===== src/rtl/register_file_pkg.sv =====
// rtl/register_file_pkg.sv - shared encodings for the register file
// Contents: FunSel codes, output-select codes, enable-bit mapping helper.
package register_file_pkg;

   typedef enum logic [2:0] {
      DEC      = 3'b000,
      INC      = 3'b001,
      LOAD     = 3'b010,
      CLR      = 3'b011,
      LOAD8    = 3'b100,
      LOAD16   = 3'b101,
      SHL8_INS = 3'b110,
      SEXT16   = 3'b111
   } fun_sel_e;

   localparam logic [2:0] SEL_R1 = 3'd0;
   localparam logic [2:0] SEL_R2 = 3'd1;
   localparam logic [2:0] SEL_R3 = 3'd2;
   localparam logic [2:0] SEL_R4 = 3'd3;
   localparam logic [2:0] SEL_S1 = 3'd4;
   localparam logic [2:0] SEL_S2 = 3'd5;
   localparam logic [2:0] SEL_S3 = 3'd6;
   localparam logic [2:0] SEL_S4 = 3'd7;

   localparam int NUM_REGS = 8;

   // Enable vector indexed by output-select code. RegSel/ScrSel are
   // MSB-first (bit 3 = R1/S1), so the bit order is reversed here.
   function automatic logic [7:0] reg_enables(input logic [3:0] reg_sel,
                                              input logic [3:0] scr_sel);
      logic [7:0] en;
      en = '0;
      for (int k = 0; k < 4; k++) begin
         en[k]     = reg_sel[3-k];
         en[k + 4] = scr_sel[3-k];
      end
      return en;
   endfunction

endpackage


===== src/rtl/register_file_general_register.sv =====
// rtl/register_file_general_register.sv - one register with the per-cycle function set
// Ports: Clock, Reset (async active-low), E (enable), FunSel, I (data), Q (contents).
module general_register
   import register_file_pkg::*;
#(
   parameter int WIDTH = 32
) (
   input  logic             Clock,
   input  logic             Reset,
   input  logic             E,
   input  logic [2:0]       FunSel,
   input  logic [WIDTH-1:0] I,
   output logic [WIDTH-1:0] Q
);

   logic [WIDTH-1:0] q_q;
   logic [WIDTH-1:0] q_d;

   always_comb begin
      q_d = q_q;
      if (E) begin
         case (FunSel)
            DEC:      q_d = q_q - WIDTH'(1);
            INC:      q_d = q_q + WIDTH'(1);
            LOAD:     q_d = I;
            CLR:      q_d = '0;
            LOAD8:    q_d = WIDTH'(I[7:0]);
            LOAD16:   q_d = WIDTH'(I[15:0]);
            // Byte shift-left with insert; the top byte falls off.
            SHL8_INS: q_d = {q_q[WIDTH-9:0], I[7:0]};
            // Signed operand makes the width cast replicate I[15].
            SEXT16:   q_d = WIDTH'($signed(I[15:0]));
            default:  q_d = q_q;
         endcase
      end
   end

   always_ff @(posedge Clock or negedge Reset) begin
      if (!Reset) begin
         q_q <= '0;
      end else begin
         q_q <= q_d;
      end
   end

   assign Q = q_q;

endmodule


===== src/rtl/register_file.sv =====
// rtl/register_file.sv - eight-entry register file with two combinational read ports
// Ports: Clock, Reset (async active-low), I (write data), FunSel, RegSel/ScrSel
//        (enables, bit 3 = R1/S1), OutASel/OutBSel (read selects), OutA/OutB.
module register_file
   import register_file_pkg::*;
#(
   parameter int WIDTH = 32
) (
   input  logic             Clock,
   input  logic             Reset,
   input  logic [WIDTH-1:0] I,
   input  logic [2:0]       FunSel,
   input  logic [3:0]       RegSel,
   input  logic [3:0]       ScrSel,
   input  logic [2:0]       OutASel,
   input  logic [2:0]       OutBSel,
   output logic [WIDTH-1:0] OutA,
   output logic [WIDTH-1:0] OutB
);

   logic [NUM_REGS-1:0] en;
   logic [WIDTH-1:0]    q [NUM_REGS];

   assign en = reg_enables(RegSel, ScrSel);

   // Instance k holds the register whose select code is k (R1..R4, S1..S4).
   for (genvar k = 0; k < NUM_REGS; k++) begin : g_reg
      general_register #(
         .WIDTH (WIDTH)
      ) u_reg (
         .Clock  (Clock),
         .Reset  (Reset),
         .E      (en[k]),
         .FunSel (FunSel),
         .I      (I),
         .Q      (q[k])
      );
   end

   // Reads see the registered value only, so a same-cycle write is not bypassed.
   assign OutA = q[OutASel];
   assign OutB = q[OutBSel];

endmodule


===== config.mk =====
export PLATFORM = asap7
export DESIGN_NAME = register_file
export DESIGN_NICKNAME = d
export VERILOG_FILES = /design/src/rtl/register_file_pkg.sv /design/src/rtl/register_file_general_register.sv /design/src/rtl/register_file.sv
export SDC_FILE = /design/constraint.sdc
export NUM_CORES = 1
export LEC_CHECK = 0
export ABC_AREA = 1
export BUFFER_PORTS_ARGS = -buffer_cell BUFx4_ASAP7_75t_R
export CELL_PAD_IN_SITES_DETAIL_PLACEMENT = 1
export CELL_PAD_IN_SITES_GLOBAL_PLACEMENT = 1
export CORE_ASPECT_RATIO = 0.75
export CORE_UTILIZATION = 35
export CORNER = BC
export DETAILED_ROUTE_END_ITERATION = 10
export PLACE_DENSITY_LB_ADDON = 0.1
export SLEW_MARGIN = 20
export SYNTH_ARGS = -nofsm -noshare
export SYNTH_HDL_FRONTEND = slang
export SYNTH_HIERARCHICAL = 1
export SYNTH_MINIMUM_KEEP_SIZE = 0
export SYNTH_SLANG_ARGS = --single-unit

===== constraint.sdc =====
# times in ps, capacitances in fF
create_clock -name Clock -period 655 [get_ports Clock]
set_clock_uncertainty 20 [all_clocks]
set_input_delay 32.75 -clock Clock [delete_from_list [all_inputs] [get_ports Clock]]
set_output_delay 32.75 -clock Clock [all_outputs]
set_load 1 [all_outputs]

# Word level (Yosys, flattened, before mapping)
# Cells that the tools add are included.
dict set report word_totals {
  in_bits 51
  out_inout_bits 64
  regBits 256
}
dict set report classes {
  n_eq_ne 7
  n_reduce_logical 1
  muxes 14
  n_addsub 16
  bitwise_logic 2
  n_lt_le_gt_ge 2
}
# operator count
set op_table {}
lappend op_table {{$pmux 32 s8} 8}
lappend op_table {{$add 32x1->32 const B} 8}
lappend op_table {{$sub 32x1->32 const B} 8}
lappend op_table {{$bmux 32 s3} 2}
lappend op_table {{$mux 32} 4}
lappend op_table {{$eq 3x3->1 const B} 4}
lappend op_table {{$ge 4x4->1 const B} 2}
lappend op_table {{$not 3->4} 2}
lappend op_table {{$eq 3x2->1 const B} 2}
lappend op_table {{$eq 3x1->1 const B} 1}
lappend op_table {{$logic_not 3->1} 1}

# Logic depth before layout (Yosys ltp)
# Gate-level depths: netlist of run 1.
dict set report depth {
  ltp_word 4
  ltp_mapped 16
  mapped_depth_nobuf 14
}

# Cells and area by module
# Netlist of run 1, hierarchy kept.
# mod cells_per_inst area_each_um2 seq_area_each_um2 n_inst
set by_module_without_submodules {}
lappend by_module_without_submodules {general_register 614 69.328 12.131 8}
lappend by_module_without_submodules {register_file 1064 113.039 0.000 1}

# Least setup slack after synthesis of run 1
# Ideal clock, no wire load.
dict set report synth_path {
  path_type {input to register}
  startpoint {input FunSel[2]}
  endpoint {register g_reg[0].u_reg.q_q[30]}
  stages 16
  path_slack_ps 351.9
  n_path_buf 3
  t_arrival_ps 268.0
  cell_sequence {BUFx6f > NOR2x2 > NAND2x2 > BUFx6f > INVx2 > BUFx2 > FAx1 > NAND2x1 > NOR3x1 > NOR2x1 > OAI21x1 > NAND2x1 > NAND2x1 > AOI21x1 > NAND2x1 > AOI21x1}
}
dict set report synth_between {
  elab_chain_len 2
}
# item line
set synth_lines {}
lappend synth_lines {{start, declared} register_file.sv:12} ;# input logic [2:0] FunSel,
lappend synth_lines {{$eq 3x3->1 (tied with other cells)} register_file_general_register.sv:22} ;# case (FunSel)
lappend synth_lines {{$pmux 32 s8 *} register_file_general_register.sv:22}
lappend synth_lines {{end signal, assigned} register_file_general_register.sv:42} ;# q_q <= q_d;
lappend synth_lines {{end, declared} register_file_general_register.sv:16} ;# logic [WIDTH-1:0] q_q;
# Every way passes the cells marked *; elsewhere a longest branch is shown, timed or not.
# A chain may end at the register's enable or synchronous reset.

# Worst setup path after layout of run 1
dict set report layout_path {
  startpoint {input FunSel[2]}
  endpoint {register g_reg[4].u_reg.q_q[24]}
}
dict set report layout_between {
  elab_chain_len 2
}
# item line
set layout_lines {}
lappend layout_lines {{$eq 3x3->1 (tied with other cells)} register_file_general_register.sv:22}
lappend layout_lines {{$pmux 32 s8 *} register_file_general_register.sv:22}
lappend layout_lines {{end signal, assigned} register_file_general_register.sv:42}
lappend layout_lines {{end, declared} register_file_general_register.sv:16}
# Marked as above.

==> impl_metrics.csv, run 1 <==
group,metric,value,unit
yosys,syn_area,668,um^2
finish,instances_no_fill,6653,
clock_tree,clock_sinks,256,
pwr,power_switching,0.00198,W
routing,route.vias.total,56500,
clock_tree,postCtsSetupBuffers,0,
yosys,synth-seq-area-share,14.5,%
clock_tree,numCtsBuffers,20,
job,cap_viol_max_count,0,
die,core-area,0.00189,mm^2
routing,drc,0,
timing,setup_viol,0,
yosys,async_flop_share,100,%
yosys,synth_top_area_share,14.5,%
yosys,synth_top_area_cell,"DFFASRHQNx1",
routing,wl_per_cell,3.86,um
pwr,total_power,0.00399,W
setup_path,cp.arrival,568,ps
pwr,combinationalPowerShare,62.5,%
routing,totalWireLength,25.7,mm
routing,m2_length,11.4,mm
clock_tree,root_buffer,"BUFx16f",
pwr,seq_power_share,18.8,%
placed_design,place_inst,6496,
timing,rsz0062_at_grt,"false",
yosys,synth_warnings,40,
finish,postLayoutCellArea,695,um^2
routing,drt-initial-drc-count,882,
finish,largest_reg_flops,256,
pwr,p_int,0.00200,W
die,die-area,0.00209,mm^2
setup_path,cp.required,684,ps
yosys,synth_ff_type,"DFFASRHQNx1",
finish,drive_gt1_share,21.0,%
timing,relSlewSlack,-0.474,%
global_routing,track_usage,14.3,%
routing,firstDrtPassIters,4,
setup_path,crit_chain,"BUFx4 -> NOR2x2 -> NAND2x2 -> INVx2 -> FAx1 -> NAND2x1 -> OAI21x1 -> NAND2x1 -> NAND2x1 -> NAND2x1 -> NOR2x1 -> OA21x2 -> OAI21x1 -> AOI21x1",
timing,setup_tns,0,ps
timing,drv_slew,7,
clock_tree,clk_latency,73,ps
global_routing,grt_overflow,0,
clock_tree,htree_levels,1,
setup_path,end_kind,"flip-flop",
placed_design,placed_cell_area,675,um^2
pwr,power.leakage,382,nW
timing,worstMarginPinSlew,322,ps
timing,min_period,539,ps
finish,antenna_cells,0,
setup_path,cp_max_fo,55,
pwr,vdd.ir_drop.worst,3.25,mV
pwr,p_sw_share,49.8,%
placed_design,hpwl,19.4,mm
placed_design,port_buffers,114,
yosys,syn_avg_cell_area,0.112,um^2
clock_tree,clk_pin_slew,13,ps
routing,dr_wl_m3,11.4,mm
yosys,synth_area_leaders,"DFFASRHQNx1 (15%), OAI21x1 (14%), NOR2x1 (14%)",
pwr,powerDensity,5730,mW/mm^2
finish,area_growth,4.14,%
setup_path,cp_slowest_stage_delay,98,ps
die,die_height,39.8,um
die,rows,139,
timing,finalCritPeriodShare,82.4,%
routing,via_per_inst,8.50,
yosys,synthCells,5976,
finish,final_core_util,36.8,%
status,violations,"slew limit",
setup_path,startpoint_type,"input port",
setup_path,cp_common_cell,"NAND2x1",
global_routing,grt_pass1_vias,47300,
die,num_io_pins,115,
timing,fmax,1850,MHz
timing,hold_violations,0,
global_routing,grt_max_degree,88,
clock_tree,max-clock-path-buffers,3,
pwr,clkPwrFrac,18.6,%
routing,wl_m4,2.55,mm
yosys,ys_seq_elements,256,
placed_design,place_congestion,0.606,
finish,nNetsFinal,6279,
routing,ant_nets,0,
status,run_status,"complete, but fails checks",
setup_path,path_class,"input port to flip-flop",
die,initial_core_util,35.3,%
clock_tree,cts_tree,"built",
die,die_x,52.4,um
min_path,hp-class,"input port to flip-flop",
yosys,synth_cell_types,33,
setup_path,crit_path_top_delay_cell,"NAND2x2",
global_routing,grt_pass1_wl,34.8,mm
## cells by family after synthesis
| kind of cell | Yosys count | share of synthesized area, % |
|---|---|---|
| compound gates | 2144 | 36.6 |
| xor+xnor | 408 | 9.80 |
| flops | 256 | 14.5 |
| simple gates | 2088 | 29.0 |
| other cells | 8 | 0.0524 |
| buf+inv | 1064 | 9.79 |
| fa+ha+maj | 8 | 0.245 |
## synthesized netlist by cell type, types with 27 or more instances
| cell type | count |
|---|---|
| NOR2x1 | 1058 |
| OAI21x1 | 808 |
| INVx1 | 752 |
| NAND2x1 | 680 |
| AOI21x1 | 488 |
| XOR2x2 | 408 |
| AO21x1 | 336 |
| DFFASRHQNx1 | 256 |
| OA21x2 | 208 |
| BUFx2 | 143 |
| OA211x2 | 128 |
| NOR2x2 | 86 |
| BUFx3 | 73 |
| AND3x1 | 72 |
| AND2x2 | 64 |
| AOI22x1 | 64 |
| AO221x1 | 56 |
| BUFx6f | 42 |
| OR2x2 | 40 |
| AOI221x1 | 32 |
| NAND2x2 | 32 |
| NAND3x1 | 32 |
| BUFx12f | 27 |
## area by class of cell
class	instances	area, um^2
tie	256	11.2
sequential	256	97.0
fill	12100	1200
clock inverter	4	0.598
multi-input combinational	4648	505
timing repair buffer	272	25.4
clock buffer	32	10.2
tap	419	12.2
inverter	766	33.8
## worst max-delay path, delay by kind of cell
family,cells,cell delay (ps)
AOI/OAI and AO/OA,4,57
adders and majority gates,1,41
and+or+nand+nor,7,265
buffers and inverters,2,99
## power groups by stage
stage               clock (W)  sequential [W]  combinational (W)
finish               0.000742        0.000751            0.00249
global route         0.000770        0.000756            0.00259
CTS                  0.000749        0.000748            0.00248
detailed placement          0        0.000758            0.00245
global placement            0        0.000759            0.00245
floorplan                   0        0.000717            0.00207
## worst paths after layout
path | startpoint | to | slack, ps | cells after the start
worst max-delay path | FunSel[2] | g_reg[4].u_reg/Q[24]$_DFFE_PN0P_ | 116 | 14
worst min-delay path | I[6] | g_reg[2].u_reg/Q[6]$_DFFE_PN0P_ | 9 | 5
worst max register to register | g_reg[1].u_reg/Q[4]$_DFFE_PN0P_ | g_reg[1].u_reg/Q[29]$_DFFE_PN0P_ | 334 | 12
worst min register to register | g_reg[6].u_reg/Q[7]$_DFFE_PN0P_ | g_reg[6].u_reg/Q[7]$_DFFE_PN0P_ | 27 | 1
max in group asynchronous | Reset | g_reg[4].u_reg/Q[7]$_DFFE_PN0P_ | 458 | 7
min in group asynchronous | Reset | g_reg[7].u_reg/Q[23]$_DFFE_PN0P_ | 17 | 6
## per-layer routing
layer / vias to the layer above / track usage (%) / part of all wire, %
M1: 19700 / - / -
M2: 33500 / 38.0 / 44
M3: 3089 / 26.7 / 44
M4: 243 / 3.92 / 9.9
M5: 2 / 1.32 / 1.5
M6: 0 / 0 / 0.0039
M7: - / 0 / 0
## what timing repair did
action	CTS	global route
hold buffers	116	0
gates resized for setup	0	0
hold endpoints to repair	332	0
## layout by cell type, fill, tap and decap left out, drive strengths merged
cell type,n
FA,8
NAND3,32
OA21,208
XOR2,408
INV,769
OA211,128
OR2,40
NOR2,1144
AND2,64
AO221,56
AOI221,32
BUF,304
OA22,24
NOR3,24
AOI22,64
TIEHI,256
AO21,336
AOI21,488
AND3,72
CKINVDC,1
DFFASRHQN,256
OAI21,808
NAND2,712
## per-stage QoR
step	setup WS (ps)	hold WS, ps
after detailed placement	85.9	24.8
after global routing	112	7.29
after global placement	81.7	24.5
after floorplan	352	-4.15
final	116	8.70
after CTS	163	0.245
Note: power is estimated with default switching activity, not from simulation.
==> run 2: changes to the inputs <==
clock period = 475 ps   (was 655 ps; I/O delays follow)
==> run 2 against run 1 <==
  * The flow now finishes without violations
  * Utilization increased by 0.23 points
  * Count of clock-buffer cells in the layout decreased by 2
  * Largest cell class unchanged
  * Die area unchanged
  * Cell count increased by 0.96%
  * Non-clock buffer count increased by 67
  * Final area increased by 0.64%
==> impl_metrics.csv, run 2 (same netlist as run 1, synthesis figures left out) <==
group,metric,value,unit
timing,fmax,2550,MHz
job,cap_viol_max_count,0,
finish,largest_reg_flops,256,
clock_tree,numCtsBuffers,19,
setup_path,cp.arrival,423,ps
timing,finalCritPeriodShare,82.6,%
status,run_status,"completed",
placed_design,placed_cell_area,678,um^2
finish,regArea,97.0,um^2
min_path,hp-class,"input port to flip-flop",
finish,final_cell_mix,"NOR2x1 (1,058), OAI21x1 (808), INVx1 (752)",
timing,relSlewSlack,27.3,%
die,rows,139,
die,die_height,39.8,um
placed_design,place_congestion,0.609,
die,core-area,0.00189,mm^2
finish,layout_commonest_cell,"NOR2x1",
finish,area_growth,4.80,%
clock_tree,clk_latency,71,ps
routing,via_per_inst,8.52,
finish,postLayoutCellArea,700,um^2
die,num_io_pins,115,
clock_tree,cts_tree,"built",
setup_path,path_class,"input port to flip-flop",
routing,route.vias.total,57200,
finish,final_core_util,37.0,%
clock_tree,max-clock-path-buffers,3,
timing,setup_tns,0,ps
clock_tree,clk_pin_slew,14,ps
clock_tree,htree_levels,1,
finish,drive_gt1_share,21.8,%
routing,totalWireLength,26.1,mm
setup_path,cp.required,505,ps
setup_path,end_kind,"flip-flop",
global_routing,grt_pass1_vias,47900,
routing,drc,0,
timing,rsz0062_at_grt,"false",
finish,instances_no_fill,6717,
finish,fillerInstances,12300,
timing,setup_viol,0,
die,die_x,52.4,um
placed_design,place_inst,6530,
routing,firstDrtPassIters,4,
global_routing,track_usage,14.6,%
placed_design,port_buffers,114,
timing,worstMarginPinSlew,233,ps
timing,hold_violations,0,
finish,antenna_cells,0,
global_routing,grt_pass1_wl,35.4,mm
routing,drt-initial-drc-count,960,
global_routing,grt_max_degree,65,
pwr,total_power,0.00550,W
timing,min_period,393,ps
timing,drv_slew,0,
setup_path,cp_max_fo,38,
finish,multiInputGateArea,505,um^2
clock_tree,clock_sinks,256,
clock_tree,root_buffer,"BUFx16f",
pwr,power.leakage,385,nW
die,initial_core_util,35.3,%
routing,wl_per_cell,3.89,um
placed_design,hpwl,19.7,mm
pwr,vdd.ir_drop.worst,3.47,mV
routing,ant_nets,0,
finish,nNetsFinal,6345,
pwr,powerDensity,7850,mW/mm^2
setup_path,startpoint_type,"input port",
die,die-area,0.00209,mm^2
global_routing,grt_overflow,0,
## run 2: changes by cell type in the layout (fill, tap and decap cells not counted), sizes merged
cell,change
BUF,+65
CKINVDC,-1
## run 2: per-stage QoR
| step | hold slack [ps] | worst slack, ps |
|---|---|---|
| finish | 9.49 | 82.4 |
| floorplan | -13.2 | 181 |
| global route | 6.68 | 83.0 |
| CTS | 0.221 | 118 |
| detailed placement | 7.98 | 51.9 |
| global placement | 10.9 | 54.6 |
## run 2: final cells by class
| type | count | area share [%] |
|---|---|---|
| clock buffer | 30 | 1.44 |
| clock inverter | 3 | 0.0354 |
| inverter | 766 | 4.83 |
| multi-input combinational | 4648 | 72.2 |
| sequential | 256 | 13.9 |
| tap | 419 | 1.75 |
| tie | 256 | 1.60 |
| timing repair buffer | 339 | 4.32 |
## run 2: what timing repair did
| action | 4_1_cts | 5_1_grt |
|---|---|---|
| resized for setup | 0 | 0 |
| endpoints found under the hold margin | 385 | 0 |
| setup buffers | 0 | 0 |
| hold buffers | 153 | 0 |
## run 2: final timing paths
kind                                                 startpoint                          endpoint  slack (ps)  depth (start not counted)
worst max register to register  g_reg[2].u_reg/Q[4]$_DFFE_PN0P_  g_reg[2].u_reg/Q[29]$_DFFE_PN0P_         159                         12
worst min-delay path                                       I[4]   g_reg[6].u_reg/Q[4]$_DFFE_PN0P_           9                          5
min in group asynchronous                                 Reset   g_reg[0].u_reg/Q[9]$_DFFE_PN0P_          19                          6
worst max-delay path                                  FunSel[2]  g_reg[4].u_reg/Q[30]$_DFFE_PN0P_          82                         16
worst min register to register  g_reg[6].u_reg/Q[6]$_DFFE_PN0P_   g_reg[6].u_reg/Q[6]$_DFFE_PN0P_          28                          1
max in group asynchronous                                 Reset   g_reg[0].u_reg/Q[4]$_DFFE_PN0P_         279                          8
## run 2: where the power goes
| part | internal, W | switching [W] |
|---|---|---|
| clock network | 0.000630 | 0.000385 |
| logic | 0.00129 | 0.00216 |
| registers | 0.000830 | 0.000204 |
## run 2: critical path, cell delays in order
cell	delay, ps
BUFx2	10
BUFx4	41
NOR2x2	57
NAND2x2	23
BUFx3	37
XOR2x2	42
NOR2x1	14
INVx1	13
NOR2x1	13
NAND2x1	14
OAI21x1	16
NAND2x1	19
NAND2x1	9
AOI21x1	10
NAND2x1	10
AOI21x1	10
## run 2: routing by layer
metal	global-route usage (%)	wire length, um	up-vias	part of all wire [%]
M1	-	-	19900	-
M2	38.3	11400	34000	44
M3	27.0	11500	3115	44
M4	4.57	2750	235	11
M5	1.32	393	0	1.5
M6	0	0	0	0
M7	0	0	-	0
==> run 3: changes to the inputs <==
ABC_AREA = 0   (was 1)
clock period = 370 ps   (was 475 ps; I/O delays follow)
==> run 3 against run 2 <==
  * Utilization about the same
  * Critical path depth is 3 lower
  * Critical endpoint is now g_reg[6].u_reg/Q[28]$_DFFE_PN0P_
  * Count of clock-buffer cells in the layout shrank 4
==> impl_metrics.csv, run 3 <==
group,metric,value,unit
die,die-area,0.00182,mm^2
routing,wl_m4,3.34,mm
yosys,synth_ff_type,"DFFASRHQNx1",
pwr,vdd.ir_drop.worst,4.16,mV
yosys,synth_top_area_share,16.8,%
pwr,clkPwrFrac,21.2,%
routing,ant_nets,0,
finish,area_growth,4.58,%
yosys,synth-seq-area-share,16.8,%
setup_path,startpoint,"FunSel[0]",
clock_tree,cts_tree,"built",
status,run_status,"completed",
timing,fmax,2990,MHz
clock_tree,htree_levels,1,
timing,setup_viol,0,
placed_design,hpwl,17.9,mm
setup_path,r2r-start,"g_reg[3].u_reg/Q[0]$_DFFE_PN0P_",
finish,drive_gt1_share,31.5,%
clock_tree,numCtsBuffers,19,
global_routing,track_usage,15.3,%
die,die_x,48.9,um
yosys,synth_cell_types,47,
pwr,p_int,0.00316,W
routing,via_per_inst,10.3,
routing,drc,0,
die,rows,129,
setup_path,critical_path.top_delay_family,"compound AO/OA/AOI/OAI gates",
clock_tree,postCtsSetupBuffers,0,
clock_tree,clk_pin_slew,17,ps
die,initial_core_util,35.4,%
timing,min_period,334,ps
setup_path,cp_slowest_stage_delay,48,ps
die,core-area,0.00163,mm^2
die,die_height,37.2,um
finish,largest_reg_flops,256,
min_path,whs_endpoint,"g_reg[5].u_reg/Q[18]$_DFFE_PN0P_",
yosys,syn_area,577,um^2
global_routing,grt_overflow,0,
job,cap_viol_max_count,0,
min_path,min_path_cells,5,
setup_path,startpoint_type,"input port",
setup_path,cp.required,401,ps
pwr,p_sw_share,46.2,%
pwr,power.leakage,335,nW
timing,finalCritPeriodShare,90.3,%
placed_design,place_congestion,0.629,
clock_tree,clock_sinks,256,
setup_path,timing.rr.end,"g_reg[3].u_reg/Q[26]$_DFFE_PN0P_",
clock_tree,ctsHoldBuffers,123,
placed_design,port_buffers,114,
finish,instances_no_fill,5417,
yosys,synth_common_cells,"INVx1 (467), NAND2x1 (401), OA21x2 (401)",
yosys,async_flop_share,100,%
yosys,synth_warnings,40,
die,num_io_pins,115,
setup_path,cp_max_fo,31,
timing,drv_slew,0,
timing,relSlewSlack,44.5,%
yosys,synth_top_area_cell,"DFFASRHQNx1",
routing,m2_length,9.97,mm
setup_path,reg2regPathDepth,9,
clock_tree,clk_latency,70,ps
pwr,powerDensity,9740,mW/mm^2
yosys,synth_most_common_cell,"INVx1",
finish,final_cell_mix,"INVx1 (467), NAND2x1 (401), OA21x2 (401)",
finish,nNetsFinal,5141,
routing,wl_per_cell,4.52,um
setup_path,r2r_slack,36,ps
setup_path,path_class,"input port to flip-flop",
routing,route.vias.total,56000,
routing,totalWireLength,24.5,mm
setup_path,cp.arrival,365,ps
pwr,seq_power_share,26.0,%
clock_tree,cts-resized-gates,0,
timing,hold_violations,0,
min_path,hp-class,"input port to flip-flop",
global_routing,grt_pass1_vias,44500,
timing,setup_tns,0,ps
pwr,combinationalPowerShare,52.8,%
setup_path,crit_path_top_delay_cell,"OA211x2",
global_routing,grt_max_degree,68,
timing,worstMarginPinSlew,177,ps
yosys,synth_area_leaders,"DFFASRHQNx1 (17%), OA21x2 (7.1%), NAND2x1 (6.1%)",
finish,antenna_cells,0,
pwr,power_switching,0.00272,W
placed_design,place_inst,5260,
clock_tree,root_buffer,"BUFx16f",
global_routing,grt_pass1_wl,33.0,mm
routing,drt-initial-drc-count,1608,
setup_path,cp.buffers_inverters,6,
yosys,ys_seq_elements,256,
finish,layout_commonest_cell,"INVx1",
yosys,synthCells,4901,
yosys,syn_avg_cell_area,0.118,um^2
finish,fillerInstances,10100,
routing,firstDrtPassIters,5,
setup_path,crit_chain,"BUFx2 -> BUFx5 -> BUFx6f -> BUFx3 -> BUFx6f -> OA211x2 -> OA21x2 -> OR5x1 -> AO21x1 -> OA211x2 -> XNOR2x2 -> AOI21x1 -> BUFx2",
clock_tree,max-clock-path-buffers,3,
min_path,hp-start,"I[18]",
timing,rsz0062_at_grt,"false",
setup_path,end_kind,"flip-flop",
routing,dr_wl_m3,10.5,mm
run 3: cell count changes after synthesis, moves of 279 or more:
cell	change
NOR2x1	-932
AOI21x1	-355
XOR2x2	-408
INVx1	-285
NAND2x1	-279
OAI21x1	-688
run 3: logic make-up after synthesis:
logic type,synth area share [%]
xor gates and xnor gates,4.18
DFF,16.8
other,0.0607
and+or+nand+nor,24.4
buffers and inverters,10.9
adders and majority gates,0.283
AOI/OAI and AO/OA,43.3
run 3: power by group through the flow:
stage / logic, W / clock network, W / registers (W)
2_1_floorplan: 0.00274 / 0 / 0.00120
3_3_place_gp: 0.00300 / 0 / 0.00153
3_5_place_dp: 0.00301 / 0 / 0.00153
4_1_cts: 0.00306 / 0.00125 / 0.00151
5_1_grt: 0.00320 / 0.00129 / 0.00154
6_report: 0.00310 / 0.00125 / 0.00152
run 3: area by class of cell:
type / instances / area, um^2 / area share (%)
Multi-Input combinational cell: 3658 / 416 / 69.0
Tap cell: 323 / 9.42 / 1.56
Clock inverter: 7 / 0.846 / 0.140
Sequential cell: 256 / 97.0 / 16.1
Tie cell: 256 / 11.2 / 1.86
Inverter: 478 / 21.2 / 3.51
Clock buffer: 26 / 9.16 / 1.52
Timing Repair Buffer: 413 / 38.0 / 6.30
run 3: how the worst max path moves through the flow:
stage / slack, ps / cells past startpoint / end
floorplan: 5 / 15 / g_reg[3].u_reg/Q[26]$_DFFE_PN0P_
global placement: 4 / 14 / g_reg[7].u_reg/Q[26]$_DFFE_PN0P_
detailed placement: 3 / 14 / g_reg[7].u_reg/Q[26]$_DFFE_PN0P_
CTS: 35 / 6 / OutA[20]
global route: 29 / 9 / g_reg[3].u_reg/Q[26]$_DFFE_PN0P_
finish: 36 / 13 / g_reg[6].u_reg/Q[28]$_DFFE_PN0P_
run 3: routing by layer:
layer | GRT usage [%] | part of all wire (%) | vias to the layer above
M7 | 0 | 0 | -
M4 | 5.82 | 14 | 379
M3 | 27.1 | 43 | 4528
M5 | 2.49 | 2.7 | 12
M1 | - | - | 18500
M6 | 0 | 0.045 | 0
M2 | 39.8 | 41 | 32600
run 3: metrics by stage:
step | util, % | area [um^2] | power, W | hold WS (ps) | worst slack [ps]
after floorplan | - | 588 | 0.00394 | -18.4 | 4.52
after global placement | 35.8 | 584 | 0.00453 | 2.72 | 3.89
after detailed placement | 35.8 | 584 | 0.00454 | 3.09 | 2.84
after CTS | 37.0 | 603 | 0.00582 | 0.0138 | 34.9
after global routing | 37.0 | 603 | 0.00602 | 2.42 | 29.3
final | 37.0 | 603 | 0.00587 | 5.78 | 35.7
run 3: tightest hold or removal path: cells and delay by family:
| kind | cells | cell delay [ps] |
|---|---|---|
| buf+inv | 3 | 43 |
| compound gates | 2 | 39 |
